===== src/rtl/router_pkg.sv =====
// Shared types and constants for the router 1x3 destination FIFOs.
package router_pkg;

  localparam int ROUTER_DW         = 8;
  localparam int ROUTER_FIFO_DEPTH = 16;
  localparam int TIMEOUT_CYCLES    = 30;

  typedef struct packed {
    logic       lfd;
    logic [7:0] data;
  } fifo_entry_t;

  typedef logic [5:0] pkt_len_t;

endpackage


===== src/rtl/router_fifo_timer.sv =====
// Stall timer for a destination FIFO: flushes the FIFO when the agent leaves data unread too long.
// Compiled only when ROUTER_FIFO_TIMEOUT_EN is defined.
`ifdef ROUTER_FIFO_TIMEOUT_EN
module router_fifo_timer
  import router_pkg::*;
(
  input  logic clk,
  input  logic reset,
  input  logic valid_i,
  input  logic read_i,
  output logic flush_o
);

  logic [4:0] cnt_q;
  logic [4:0] cnt_d;

  assign flush_o = (cnt_q == 5'(TIMEOUT_CYCLES));

  // A flush, any read, or a drained FIFO restarts the stall window.
  always_comb begin
    cnt_d = cnt_q;
    if (flush_o || read_i || !valid_i) begin
      cnt_d = '0;
    end else begin
      cnt_d = cnt_q + 5'd1;
    end
  end

  always_ff @(posedge clk) begin
    if (reset) begin
      cnt_q <= '0;
    end else begin
      cnt_q <= cnt_d;
    end
  end

endmodule
`endif


===== src/rtl/router_dest_fifo.sv =====
// Per-destination output FIFO with packet-boundary tracking on the read side.
// Optional stall flush enabled by defining ROUTER_FIFO_TIMEOUT_EN.
module router_dest_fifo
  import router_pkg::*;
#(
  parameter int DEPTH = ROUTER_FIFO_DEPTH,
  parameter int DW    = ROUTER_DW
) (
  input  logic          clk,
  input  logic          reset,
  input  logic          soft_reset,
  input  logic          write_enb,
  input  logic          lfd_state,
  input  logic [DW-1:0] data_in,
  input  logic          read_enb,
  output logic [DW-1:0] data_out,
  output logic          valid_out,
  output logic          full,
  output logic          empty,
  output logic          pkt_rd_done
);

  localparam int AW = $clog2(DEPTH);

  logic [DW:0]   mem_q [DEPTH];
  logic [AW:0]   wrPtr_q, wrPtr_d;
  logic [AW:0]   rdPtr_q, rdPtr_d;
  logic [6:0]    count_q, count_d;
  logic [DW-1:0] dataOut_q, dataOut_d;
  logic          pktDone_q, pktDone_d;

  logic          flushTimeout;
  logic          clearAll;
  logic          doWrite;
  logic          doRead;
  logic [DW:0]   rdEntry;
  pkt_len_t      hdrLen;

`ifdef ROUTER_FIFO_TIMEOUT_EN
  router_fifo_timer uTimer (
    .clk     (clk),
    .reset   (reset | soft_reset),
    .valid_i (valid_out),
    .read_i  (read_enb),
    .flush_o (flushTimeout)
  );
`else
  assign flushTimeout = 1'b0;
`endif

  assign clearAll  = reset | soft_reset | flushTimeout;

  assign empty     = (wrPtr_q == rdPtr_q);
  assign full      = (wrPtr_q[AW-1:0] == rdPtr_q[AW-1:0]) && (wrPtr_q[AW] != rdPtr_q[AW]);
  assign valid_out = ~empty;

  assign doWrite   = write_enb & ~full;
  assign doRead    = read_enb & ~empty;

  assign rdEntry   = mem_q[rdPtr_q[AW-1:0]];
  assign hdrLen    = rdEntry[7:2];

  // Header reads (re)load payload+parity length; the final byte of a packet raises the done pulse.
  always_comb begin
    wrPtr_d   = wrPtr_q;
    rdPtr_d   = rdPtr_q;
    count_d   = count_q;
    dataOut_d = dataOut_q;
    pktDone_d = 1'b0;
    if (doWrite) begin
      wrPtr_d = wrPtr_q + 1'b1;
    end
    if (doRead) begin
      rdPtr_d   = rdPtr_q + 1'b1;
      dataOut_d = rdEntry[DW-1:0];
      if (rdEntry[DW]) begin
        count_d = {1'b0, hdrLen} + 7'd1;
      end else if (count_q != 7'd0) begin
        count_d = count_q - 7'd1;
        if (count_q == 7'd1) begin
          pktDone_d = 1'b1;
        end
      end
    end
  end

  always_ff @(posedge clk) begin
    if (clearAll) begin
      wrPtr_q   <= '0;
      rdPtr_q   <= '0;
      count_q   <= '0;
      dataOut_q <= '0;
      pktDone_q <= 1'b0;
    end else begin
      wrPtr_q   <= wrPtr_d;
      rdPtr_q   <= rdPtr_d;
      count_q   <= count_d;
      dataOut_q <= dataOut_d;
      pktDone_q <= pktDone_d;
    end
  end

  // Storage is deliberately never cleared; only the pointers define its contents.
  always_ff @(posedge clk) begin
    if (doWrite && !clearAll) begin
      mem_q[wrPtr_q[AW-1:0]] <= {lfd_state, data_in};
    end
  end

  assign data_out    = dataOut_q;
  assign pkt_rd_done = pktDone_q;

endmodule


===== config.mk =====
export PLATFORM = asap7
export DESIGN_NAME = router_dest_fifo
export DESIGN_NICKNAME = d
export VERILOG_FILES = /design/src/rtl/router_pkg.sv /design/src/rtl/router_fifo_timer.sv /design/src/rtl/router_dest_fifo.sv
export SDC_FILE = /design/constraint.sdc
export NUM_CORES = 1
export LEC_CHECK = 0
export BUFFER_PORTS_ARGS = -buffer_cell BUFx4_ASAP7_75t_R
export CORE_MARGIN = 1
export CORE_UTILIZATION = 30
export CORNER = TC
export CTS_CLUSTER_DIAMETER = 50
export DETAILED_ROUTE_END_ITERATION = 7
export GPL_TIMING_DRIVEN = 0
export HOLD_SLACK_MARGIN = 6.0
export PLACE_DENSITY_LB_ADDON = 0.25
export SYNTH_ARGS = -nofsm -noshare
export SYNTH_HDL_FRONTEND = slang
export SYNTH_SLANG_ARGS = --single-unit

===== constraint.sdc =====
# times in ps, capacitances in fF
create_clock -name clk -period 620 [get_ports clk]
set_clock_uncertainty 5 [all_clocks]
set_input_delay 0 -clock clk [delete_from_list [all_inputs] [get_ports clk]]
set_output_delay 0 -clock clk [all_outputs]
set_load 1 [all_outputs]

==> metrics.md, run 1 <==
| Metric | Value |
|---|---|
| Status | completed |
| Ys async rst share | 0% |
| Netlist cell types | 39 |
| CP Max Fanout | 9 |
| Root buffer cell | BUFx4 |
| Global routing's busiest layer | M2 |
| Post-synth top flop | DFFHQNx1 |
| Site Rows | 74 |
| Total GRT Usage | approximately 7.1% |
| Antenna Cells | 0 |
| Peak supply drop | around 2.0 mV |
| DPL Wire Length | approximately 2100 um |
| Clk slew on worst S/H paths | about 17 ps |
| Crit path DAT | ~450 ps |
| Most frequent cells in the layout | DFFHQNx1, NAND2x1, AO21x1, NOR2x1, INVx1 |
| Rel. slew slack | between 70% and 80% |
| DR DRC count | 0 |
| IO Pins | 26 |
| Hold path depth | 6 |
| Core area | between 400 and 500 um2 |
| Pin count of the biggest net entering global routing | 17 |
| P per Cell Area | 5250 nW/um2 |
| Cell area after layout | roughly 140 um2 |
| Fillcell total | between 1,500 and 2,000 |
| Synth top area share | about two fifths |
| DRT Wirelength | 2830 um |
| CTS tree | done |
| Die height | 22.2 um |
| Crit-path slowest cell | DFFHQNx1 |
| Vias in the first global route | 7,520 |
| Area grow syn2layout | 13.2% |
| Share of cells above drive strength 1 | approximately 35% |
| M4 Use GR | approximately 1.5% |
| Crit-path cells | INVx1, NAND2x1, OA33x2, AND2x2, AND5x1, XOR2x1, AOI211x1, AOI211x1 |
| Worst path depth | 8 |
| RSZ-0062 raised after global routing | no |
| Clock tree buffer depth | 2 |
| Most area-consuming cells after synthesis | DFFHQNx1, NAND2x1, AO21x1 |
| Yosys warning total | 1 |
| LEAKAGE | ~140 nW |
| Fin crit share | between 60% and 70% |
| Final-report max-slew violation count | 0 |
| Most common cell after layout, fill and taps aside | DFFHQNx1 |
| M2 Track Usage GR | between 10% and 20% |
| Die X | 22.2 um |
| CP endpoint kind | flip-flop |
| DP Worst Slack | 250 ps |
| Setup crit start kind | flip-flop |
| WL/cell | around 2.3 um |
| First-pass GRT wire length | 4180 um |
| Worst Path Buf+Inv | 1 |
| Share of the yosys chip area belonging to registers | around two fifths |
| Port Buffer Count | 25 |
| Setup bufs post-CTS | 0 |
| Final setup vio count | 0 |
| WP data required | approximately 690 ps |
| Starting Density | a little under a third |
| Antenna-violating nets left | 0 |
| Clock Latency Late Sink | between 80 and 90 ps |
| Cell family with most CP delay | simple AND/OR/NAND/NOR gates |
| Yosys reg bits | roughly 170 |
| Die ar. | between 400 and 500 um2 |
| Worst-margin pin slew | 89.1 ps |
| Final WS setup | 239 ps |
| Synth Cell Area | roughly 120 um2 |
| GR Layer Usage M3 | 14.2% |
| Crit path kind | flip-flop to flip-flop |
| Vias after detailed routing | around 8,400 |
| Reg2Reg Depth | 8 |
| GRT overflow | 0 |
| H-tree depth | 4 |
| Min-Delay Path Class | input port to flip-flop |
| Sink Count | approximately 170 |
| CTS Buf Count | 17 |
| Final hold vios | 0 |
| Post-synth net total | approximately 970 |
| Syn Area/Cell | approximately 0.13 um2 |
| DRT Pass-1 Iters | 4 |
| Total Nets Final | 1,064 |
| Setup TNS | 0 ps |
| Vias/cell | approximately 7 |
| Mapped Cells | ~950 |
| GP Congestion | 0.563 |
| Largest stage delay, worst path | ~66 ps |
| Initial DRC count | around 250 |
| Fin crit period | roughly 380 ps |
| Biggest area consumer among synthesized cells | DFFHQNx1 |
| Most used cell, CP | AOI211x1 |
| Max Clk Rate | between 2000 and 3000 MHz |
| DP Area | about 130 um2 |
| Max Cap Viol | 0 |
==> power by group <==
group          total, mW  internal (mW)  switching, mW
clock network      0.283          0.150          0.133
registers          0.357          0.349        0.00826
logic             0.0899         0.0501         0.0397
==> flip-flops by register name, summed over array words and instances, names as in the netlist, named ones only <==
| name | cells |
|---|---|
| count_q | 7 |
| wrPtr_q | 5 |
| data_out | 8 |
| rdPtr_q | 5 |
| mem_q | 144 |
| pkt_rd_done | 1 |
==> routing by layer <==
layer  part of all wire [%]  routed length, um
M4                      4.8                136
M2                       45               1290
M3                       49               1380
M6                        0                  0
M5                      1.1                 30
M7                        0                  0
==> per-stage QoR <==
step | cells | util [%] | hold WS [ps] | power [mW]
2_1_floorplan | 951 | - | 3.20 | 0.438
3_3_place_gp | 1124 | 32.2 | 34.0 | 0.453
3_5_place_dp | 1124 | 32.2 | 34.4 | 0.453
4_1_cts | 1210 | 34.5 | 7.24 | 0.733
5_1_grt | 1210 | 34.5 | 8.28 | 0.749
6_report | 1210 | 34.5 | 9.78 | 0.729
==> layout make-up <==
type	count	area (um2)	area share, %
Buffer	70	7.23	5.21
Clock buffer	21	4.24	3.05
Sequential cell	174	50.7	36.5
Inverter	95	4.18	3.01
Multi-Input combinational cell	612	60.5	43.6
Clock inverter	10	1.12	0.808
Timing Repair Buffer	80	6.56	4.72
Tap cell	148	4.32	3.11
==> cell usage after synthesis (7+ instances only) <==
library cell and n:
DFFHQNx1 174, NAND2x1 120, AO21x1 117, NOR2x1 114, INVx1 94, OA211x2 82
OA21x2 45, BUFx2 34, BUFx6f 20, OR3x1 17, AND2x2 15, AND3x1 15
BUFx3 11, OA33x2 10, AND4x1 7, XNOR2x2 7
==> worst register-to-register path: stages, from the launching register on <==
cell and delay (ps):
DFFHQNx1 66, INVx1 45, NAND2x1 60, OA33x2 41, AND2x2 30, AND5x1 51
XOR2x1 25, AOI211x1 22, AOI211x1 19
==> worst paths after layout <==
path                                         startpoint                       to  slack [ps]
worst max-delay path                          flip-flop  count_q[5]$_SDFFE_PP0P_         239
worst max register to register                flip-flop  count_q[5]$_SDFFE_PP0P_         239
worst min register to register  count_q[5]$_SDFFE_PP0P_  count_q[5]$_SDFFE_PP0P_          60
worst min-delay path                          write_enb  wrPtr_q[0]$_SDFFE_PP0P_          10
==> cells by family (layout without fill, tap and decap cells) <==
logic type / count (synthesis) / in the layout / share of synthesized area (%)
AO/OA/AOI/OAI: 274 / 274 / 23.1
buffers and inverters: 165 / 276 / 9.31
flip-flops: 174 / 174 / 41.4
XOR/XNOR: 17 / 17 / 2.27
AND/OR/NAND/NOR: 321 / 321 / 24.0
==> what timing repair did <==
action	CTS	global route
endpoints found under the hold margin	173	0
gates resized for setup	0	0
hold buffers	55	0
Note: power is estimated with default switching activity, not from simulation.
==> inputs of run 2 (changes only) <==
--- a/config.mk
+++ b/config.mk
@@ -5,6 +5,7 @@
 export SDC_FILE = /design/constraint.sdc
 export NUM_CORES = 1
 export LEC_CHECK = 0
+export ABC_AREA = 1
 export BUFFER_PORTS_ARGS = -buffer_cell BUFx4_ASAP7_75t_R
 export CORE_MARGIN = 1
 export CORE_UTILIZATION = 30
==> constraint.sdc (replaced) <==
# times in ps, capacitances in fF
create_clock -name clk -period 355 [get_ports clk]
set_clock_uncertainty 5 [all_clocks]
set_input_delay 0 -clock clk [delete_from_list [all_inputs] [get_ports clk]]
set_output_delay 0 -clock clk [all_outputs]
set_load 1 [all_outputs]
==> run 2 against run 1 <==
  * Register-to-register slack got worse by 230 ps
  * First-iteration DRC count fell by 31%
  * Via count rose by 14%
  * Maximum frequency rose by 10%
  * Final cell count rose by 14%
  * Core utilization rose by 1.2 points
  * Global-route usage rose by 0.52 points
  * Critical path depth rose by 5
  * Count of clock-buffer cells in the layout rose by 4
  * Clock power rose by 83%
  * Critical endpoint is now count_q[4]$_SDFFE_PP0P_
  * Largest power group unchanged
==> metrics.md, run 2 <==
| Metric | Value |
|---|---|
| DPL Wire Length | 2390 um (was 2090 um) |
| Hold path depth | 6 (unchanged) |
| LEAKAGE | 167 nW (was 142 nW) |
| GP Congestion | 0.570 (was 0.563) |
| Max Clk Rate | 2890 MHz (was 2620 MHz) |
| Post-synth net total | 1,086 (was 965) |
| Yosys warning total | 1 (unchanged) |
| Most common cell after layout, fill and taps aside | AO21x1 (was DFFHQNx1) |
| Port Buffer Count | 25 (unchanged) |
| Crit path DAT | 421 ps (was 447 ps) |
| Die X | 22.9 um (was 22.2 um) |
| RSZ-0062 raised after global routing | yes (was no) |
| GRT overflow | 0 (unchanged) |
| Most area-consuming cells after synthesis | DFFHQNx1, AO21x1, NOR2x1 (was DFFHQNx1, NAND2x1, AO21x1) |
| Initial DRC count | 169 (was 245) |
| Synth Cell Area | 131 um2 (was 123 um2) |
| Final hold vios | 0 (unchanged) |
| Site Rows | 77 (was 74) |
| Vias in the first global route | 8,283 (was 7,520) |
| Yosys reg bits | 174 (unchanged) |
| CTS tree | done (unchanged) |
| Placed insts | 1,251 (was 1,124) |
| Clock Latency Late Sink | 88 ps (about the same) |
| Die ar. | 525 um2 (was 494 um2) |
| Biggest area consumer among synthesized cells | DFFHQNx1 (unchanged) |
| DP Area | 138 um2 (was 130 um2) |
| Fin crit period | 346 ps (was 381 ps) |
| Max Cap Viol | 0 (unchanged) |
| Vias after detailed routing | 9,536 (was 8,358) |
| Antenna Cells | 0 (unchanged) |
| Post-synth top flop | DFFHQNx1 (unchanged) |
| Netlist cell types | 36 (was 39) |
| Peak supply drop | 3.88 mV (was 2.03 mV) |
| Share of the yosys chip area belonging to registers | 38.7% (was 41.4%) |
| IO Pins | 26 (unchanged) |
| Worst-margin pin slew | 97.3 ps (was 89.1 ps) |
| Fin crit share | 97.6% (was 61.5%) |
| Syn Area/Cell | 0.122 um2 (was 0.129 um2) |
| P per Cell Area | 8490 nW/um2 (was 5250 nW/um2) |
| Core area | 433 um2 (was 402 um2) |
| DRT Pass-1 Iters | 4 (unchanged) |
| Min-Delay Path Class | input port to flip-flop (unchanged) |
| Ys async rst share | 0% (unchanged) |
| Cell area after layout | 155 um2 (was 139 um2) |
| DRT Wirelength | 3390 um (was 2830 um) |
| WP data required | 429 ps (was 686 ps) |
| Fillcell total | 2,075 (was 1,990) |
| Area grow syn2layout | 17.8% (was 13.2%) |
| Share of cells above drive strength 1 | 26.9% (was 35.4%) |
| Rel. slew slack | 69.6% (was 72.2%) |
| Total GRT Usage | 7.59% (was 7.07%) |
| DR DRC count | 0 (unchanged) |
| Mapped Cells | 1,072 (was 951) |
| Max reg flops | 144 (unchanged) |
| CTS Buf Count | 17 (unchanged) |
| Pin count of the biggest net entering global routing | 19 (was 17) |
| Clk slew on worst S/H paths | 17 ps (about the same) |
| Most frequent cell after synthesis | AO21x1 (was DFFHQNx1) |
| Root buffer cell | BUFx4 (unchanged) |
| Final setup vio count | 0 (unchanged) |
| Vias/cell | 6.90 (was 6.91) |
| CP Max Fanout | 5 (was 9) |
| Clock tree buffer depth | 2 (unchanged) |
| Reg2Reg Depth | 13 (was 8) |
| Synth top area share | 38.7% (was 41.4%) |
| Starting Density | 30.3% (was 30.5%) |
| Crit path kind | flip-flop to flip-flop (unchanged) |
| Final-report max-slew violation count | 0 (unchanged) |
| Final core utilization | 35.7% (was 34.5%) |
| Most frequent cells after synthesis | AO21x1, NOR2x1, DFFHQNx1 (was DFFHQNx1, NAND2x1, AO21x1) |
| Setup crit start kind | flip-flop (unchanged) |
| Antenna-violating nets left | 0 (unchanged) |
| Sink Count | 174 (unchanged) |
| Most frequent cells in the layout | AO21x1, NOR2x1, DFFHQNx1, INVx1, BUFx2 (was DFFHQNx1, NAND2x1, AO21x1, NOR2x1, INVx1) |
| Die height | 22.9 um (was 22.2 um) |
| H-tree depth | 4 (unchanged) |
| First-pass GRT wire length | 4850 um (was 4180 um) |
| Worst hold slack | 12.1 ps (was 9.78 ps) |
| WL/cell | 2.45 um (was 2.34 um) |
| Status | completed (unchanged) |
| Total Nets Final | 1,230 (was 1,064) |
| CP endpoint kind | flip-flop (unchanged) |
| Final Non-Filler Cells | 1,382 (was 1,210) |
run 2: per-layer routing:
metal	GRT usage, %	part of all wire, %	wire (um)	vias up
M7	0	0	0	-
M6	0	0	0	0
M5	0.829	0.71	24	0
M4	1.79	6.0	203	31
M3	14.8	47	1600	370
M2	19.5	46	1560	5385
M1	-	-	-	3750
run 2: logic make-up (layout without fill, tap and decap cells):
family | count (synthesis) | after routing | share of synthesized area, %
AO/OA/AOI/OAI | 371 | 371 | 28.2
AND/OR/NAND/NOR | 331 | 332 | 23.1
buffers and inverters | 188 | 343 | 9.00
flip-flops | 174 | 174 | 38.7
XOR/XNOR | 8 | 8 | 1.01
run 2: path summary, 6_finish.rpt:
| path | start | to | slack, ps |
|---|---|---|---|
| max | flip-flop | count_q[4]$_SDFFE_PP0P_ | 9 |
| min | read_enb | data_out[0]$_SDFFE_PP0P_ | 12 |
| max reg2reg | flip-flop | count_q[4]$_SDFFE_PP0P_ | 9 |
| min reg2reg | mem_q[7][8]$_DFFE_PP_ | mem_q[7][8]$_DFFE_PP_ | 60 |
run 2: critical path, stage by stage (launching register included):
cell,delay (ps)
DFFHQNx1,68
BUFx6f,31
BUFx6f,20
AO21x1,21
AO21x1,25
NAND2x1,13
OAI21x1,12
NOR2x1,25
NOR2x2,21
BUFx6f,23
INVx1,25
OAI21x1,19
NAND2x1,15
AOI21x1,10
run 2: final cells by class:
type / count / area (um2) / area share (%)
buffer: 69 / 8.37 / 5.42
clock buffer: 25 / 4.90 / 3.17
clock inverter: 6 / 0.525 / 0.340
inverter: 115 / 5.15 / 3.33
multi-input combinational: 711 / 69.2 / 44.8
sequential: 174 / 50.7 / 32.8
tap: 154 / 4.49 / 2.91
timing repair buffer: 128 / 11.2 / 7.23
run 2: timing repair:
| item | CTS | global route |
|---|---|---|
| pin swaps | 4 | 27 |
| hold endpoints to repair | 166 | 1 |
| gates cloned | 0 | 6 |
| setup endpoints to repair | 29 | 56 |
| hold buffers | 44 | 1 |
| gates resized for setup | 30 | 36 |
| setup buffers | 7 | 46 |
run 2: where the power goes:
part	leakage [nW]	internal, mW	switching, mW
Clock	7.86	0.291	0.226
Combinational	121	0.0811	0.0954
Sequential	37.5	0.609	0.00952
run 2: stage by stage:
step / total power [mW] / setup TNS [ps] / worst slack (ps)
2_1_floorplan: 0.763 / 0 / 18.8
3_3_place_gp: 0.791 / -207 / -24.2
3_5_place_dp: 0.792 / -206 / -23.9
4_1_cts: 1.30 / -2.56 / -2.56
5_1_grt: 1.34 / -2.18 / -0.851
6_report: 1.31 / 0 / 8.56
==> inputs of run 3 (changes only) <==
--- a/config.mk
+++ b/config.mk
@@ -15,6 +15,8 @@
 export GPL_TIMING_DRIVEN = 0
 export HOLD_SLACK_MARGIN = 6.0
 export PLACE_DENSITY_LB_ADDON = 0.25
+export SETUP_SLACK_MARGIN = 5.0
+export SKIP_LAST_GASP = 1
 export SYNTH_ARGS = -nofsm -noshare
 export SYNTH_HDL_FRONTEND = slang
 export SYNTH_SLANG_ARGS = --single-unit
==> constraint.sdc (replaced) <==
# times in ps, capacitances in fF
create_clock -name clk -period 380 [get_ports clk]
set_clock_uncertainty 5 [all_clocks]
set_input_delay 0 -clock clk [delete_from_list [all_inputs] [get_ports clk]]
set_output_delay 0 -clock clk [all_outputs]
set_load 1 [all_outputs]
==> run 3 against run 2 <==
  * Cell area down 3.6%
  * Final cell count down 3.0%
  * Power down 7.5%
  * Die area unchanged
  * Worst hold slack worse by 1.1 ps
  * Count of clock-buffer cells in the layout unchanged
  * Via count down 2.0%
  * Non-clock buffer count down 40
  * Clock power down 6.6%
  * Maximum frequency down 4.6%
  * Critical path type unchanged
  * Critical endpoint is now data_out[0]$_SDFFE_PP0P_
  * Largest cell class unchanged
==> metrics.md, run 3 (same netlist as run 2, synthesis figures left out) <==
| Metric | Value |
|---|---|
| Fin crit share | 95.5% (was 97.6%) |
| Clk slew on worst S/H paths | 17 ps (about the same) |
| Total GRT Usage | 7.71% (was 7.59%) |
| WL/cell | 2.45 um (about the same) |
| Worst hold slack | 11.0 ps (was 12.1 ps) |
| First-pass GRT wire length | 4920 um (was 4850 um) |
| Clock Latency Late Sink | 88 ps (about the same) |
| Starting Density | 30.3% (unchanged) |
| CTS Buf Count | 17 (unchanged) |
| GRT overflow | 0 (unchanged) |
| Max reg flops | 144 (unchanged) |
| Part of the power in combinational logic | 12.5% (was 13.5%) |
| DPL Wire Length | 2390 um (unchanged) |
| Initial DRC count | 156 (was 169) |
| Hold path depth | 6 (unchanged) |
| Hold path startpoint | data_in[5] (was read_enb) |
| Final setup vio count | 0 (unchanged) |
| Share of cells above drive strength 1 | 24.1% (was 26.9%) |
| Setup TNS | 0 ps (unchanged) |
| DRT Wirelength | 3290 um (was 3390 um) |
| Net Sw Power | 0.305 mW (was 0.330 mW) |
| DRT Pass-1 Iters | 4 (unchanged) |
| Crit-path slowest cell | DFFHQNx1 (unchanged) |
| CP Max Fanout | 10 (was 5) |
| Setup crit start kind | flip-flop (unchanged) |
| Min-Delay Path Class | input port to flip-flop (unchanged) |
| IO Pins | 26 (unchanged) |
| Vias in the first global route | 8,323 (was 8,283) |
| Peak supply drop | 3.58 mV (was 3.88 mV) |
| Crit path DAT | 442 ps (was 421 ps) |
| Core area | 433 um2 (unchanged) |
| Port Buffer Count | 25 (unchanged) |
| Endpoint, Worst Hold | mem_q[5][5]$_DFFE_PP_ (was data_out[0]$_SDFFE_PP0P_) |
| Power share of the sequential group | 47.6% (was 47.1%) |
| LEAKAGE | 153 nW (was 167 nW) |
| Worst-margin pin slew | 97.6 ps (was 97.3 ps) |
| Most frequent cells in the layout | AO21x1, NOR2x1, DFFHQNx1, INVx1, BUFx2 (unchanged) |
| H-tree depth | 4 (unchanged) |
| RSZ-0062 raised after global routing | yes (unchanged) |
| Area grow syn2layout | 13.6% (was 17.8%) |
| Die X | 22.9 um (unchanged) |
| Reg2Reg Depth | 9 (was 13) |
| Max Cap Viol | 0 (unchanged) |
| Final-report max-slew violation count | 0 (unchanged) |
| Clock tree buffer depth | 2 (unchanged) |
| Vias after detailed routing | 9,349 (was 9,536) |
| Multi-input gate area | 68.9 um2 (was 69.2 um2) |
| DP Area | 138 um2 (unchanged) |
| R2r setup slk | 17 ps (was 9 ps) |
| CTS tree | done (unchanged) |
| Die ar. | 525 um2 (unchanged) |
| Crit path kind | flip-flop to flip-flop (unchanged) |
| Sw frac | 25.2% (about the same) |
| R2R Path End | data_out[0]$_SDFFE_PP0P_ (was count_q[4]$_SDFFE_PP0P_) |
| Die height | 22.9 um (unchanged) |
| Max Clk Rate | 2750 MHz (was 2890 MHz) |
| Crit-path cells | BUFx3, BUFx3, BUFx2, BUFx2, AO21x1, AOI21x1, OR3x1, OA211x2, OA21x2 (was BUFx6f, BUFx6f, AO21x1, AO21x1, NAND2x1, OAI21x1, NOR2x1, NOR2x2, BUFx6f, INVx1, OAI21x1, NAND2x1, AOI21x1) |
| Site Rows | 77 (unchanged) |
| Total Nets Final | 1,189 (was 1,230) |
| P per Cell Area | 8140 nW/um2 (was 8490 nW/um2) |
| GP Congestion | 0.570 (unchanged) |
| Fillcell total | 2,068 (was 2,075) |
| Rel. slew slack | 69.5% (was 69.6%) |
| Fin crit period | 363 ps (was 346 ps) |
| FF+latch area | 50.7 um2 (unchanged) |
| Cell area after layout | 149 um2 (was 155 um2) |
| Antenna Cells | 0 (unchanged) |
| Largest stage delay, worst path | 52 ps (was 68 ps) |
| Antenna-violating nets left | 0 (unchanged) |
| Sink Count | 174 (unchanged) |
| DR DRC count | 0 (unchanged) |
| Most common cell after layout, fill and taps aside | AO21x1 (unchanged) |
| CP endpoint kind | flip-flop (unchanged) |
| Internal power | 0.908 mW (was 0.982 mW) |
| Root buffer cell | BUFx4 (unchanged) |
| WP data required | 459 ps (was 429 ps) |
| Clock network power share | 39.8% (was 39.4%) |
| Pin count of the biggest net entering global routing | 17 (was 19) |
| Final hold vios | 0 (unchanged) |
| Status | completed (unchanged) |
| Vias/cell | 6.97 (was 6.90) |
[run 3: power by group through the flow]
| stage | sequential, mW | combinational (mW) | clock (mW) |
|---|---|---|---|
| 6_report | 0.578 | 0.152 | 0.483 |
| 5_1_grt | 0.578 | 0.161 | 0.504 |
| 4_1_cts | 0.579 | 0.151 | 0.488 |
| 3_5_place_dp | 0.597 | 0.143 | 0 |
| 3_3_place_gp | 0.597 | 0.142 | 0 |
| 2_1_floorplan | 0.596 | 0.117 | 0 |
[run 3: layer usage]
layer / vias to the layer above / routed length [um] / track usage [%]
M1: 3668 / - / -
M2: 5318 / 1510 / 19.9
M3: 332 / 1570 / 15.0
M4: 31 / 192 / 1.72
M5: 0 / 25 / 0.913
M6: 0 / 0 / 0
M7: - / 0 / 0
[run 3: stage by stage]
| stage | power [mW] | instances | utilization [%] | setup WS [ps] |
|---|---|---|---|---|
| after floorplan | 0.713 | 1072 | - | 43.8 |
| after global placement | 0.739 | 1251 | 31.9 | 0.794 |
| after detailed placement | 0.740 | 1251 | 31.9 | 1.06 |
| after CTS | 1.22 | 1331 | 34.0 | 5.52 |
| after global routing | 1.24 | 1341 | 34.4 | 3.11 |
| final | 1.21 | 1341 | 34.4 | 16.9 |
[run 3: area by class of cell]
| type | count | share of cell area (%) |
|---|---|---|
| inverters | 115 | 3.41 |
| clock inverters | 6 | 0.352 |
| flip-flops and latches | 174 | 34.0 |
| well taps | 154 | 3.01 |
| clock buffers | 25 | 3.29 |
| multi-input cells | 710 | 46.2 |
| repair buffers | 87 | 4.86 |
| plain buffers | 70 | 4.83 |
[run 3: worst max-delay path: cells and delay by family (launching register included)]
family	cells	cell delay, ps
buffers and inverters	4	156
flip-flops	1	52
AO/OA/AOI/OAI	4	108
AND/OR/NAND/NOR	1	32
[run 3: how the worst max path moves through the flow]
| stage | endpoint | cells past startpoint | slack [ps] | startpoint |
|---|---|---|---|---|
| after global routing | mem_q[4][8]$_DFFE_PP_ | 11 | 3 | wrPtr_q[3]$_SDFFE_PP0P_ |
| after detailed placement | count_q[4]$_SDFFE_PP0P_ | 13 | 1 | flip-flop |
| after global placement | count_q[4]$_SDFFE_PP0P_ | 13 | 0.8 | flip-flop |
| final | data_out[0]$_SDFFE_PP0P_ | 9 | 17 | flip-flop |
| after CTS | count_q[5]$_SDFFE_PP0P_ | 12 | 6 | flip-flop |
| after floorplan | mem_q[0][7]$_DFFE_PP_ | 11 | 44 | wrPtr_q[2]$_SDFFE_PP0P_ |
[run 3: timing repair]
item | 4_1_cts | 5_1_grt
setup buffers | 0 | 12
hold buffers | 49 | 1
setup endpoints to repair | 4 | 17
gates resized for setup | 5 | 23
cloned | 0 | 0
endpoints found under the hold margin | 166 | 1
pin swaps | 0 | 5
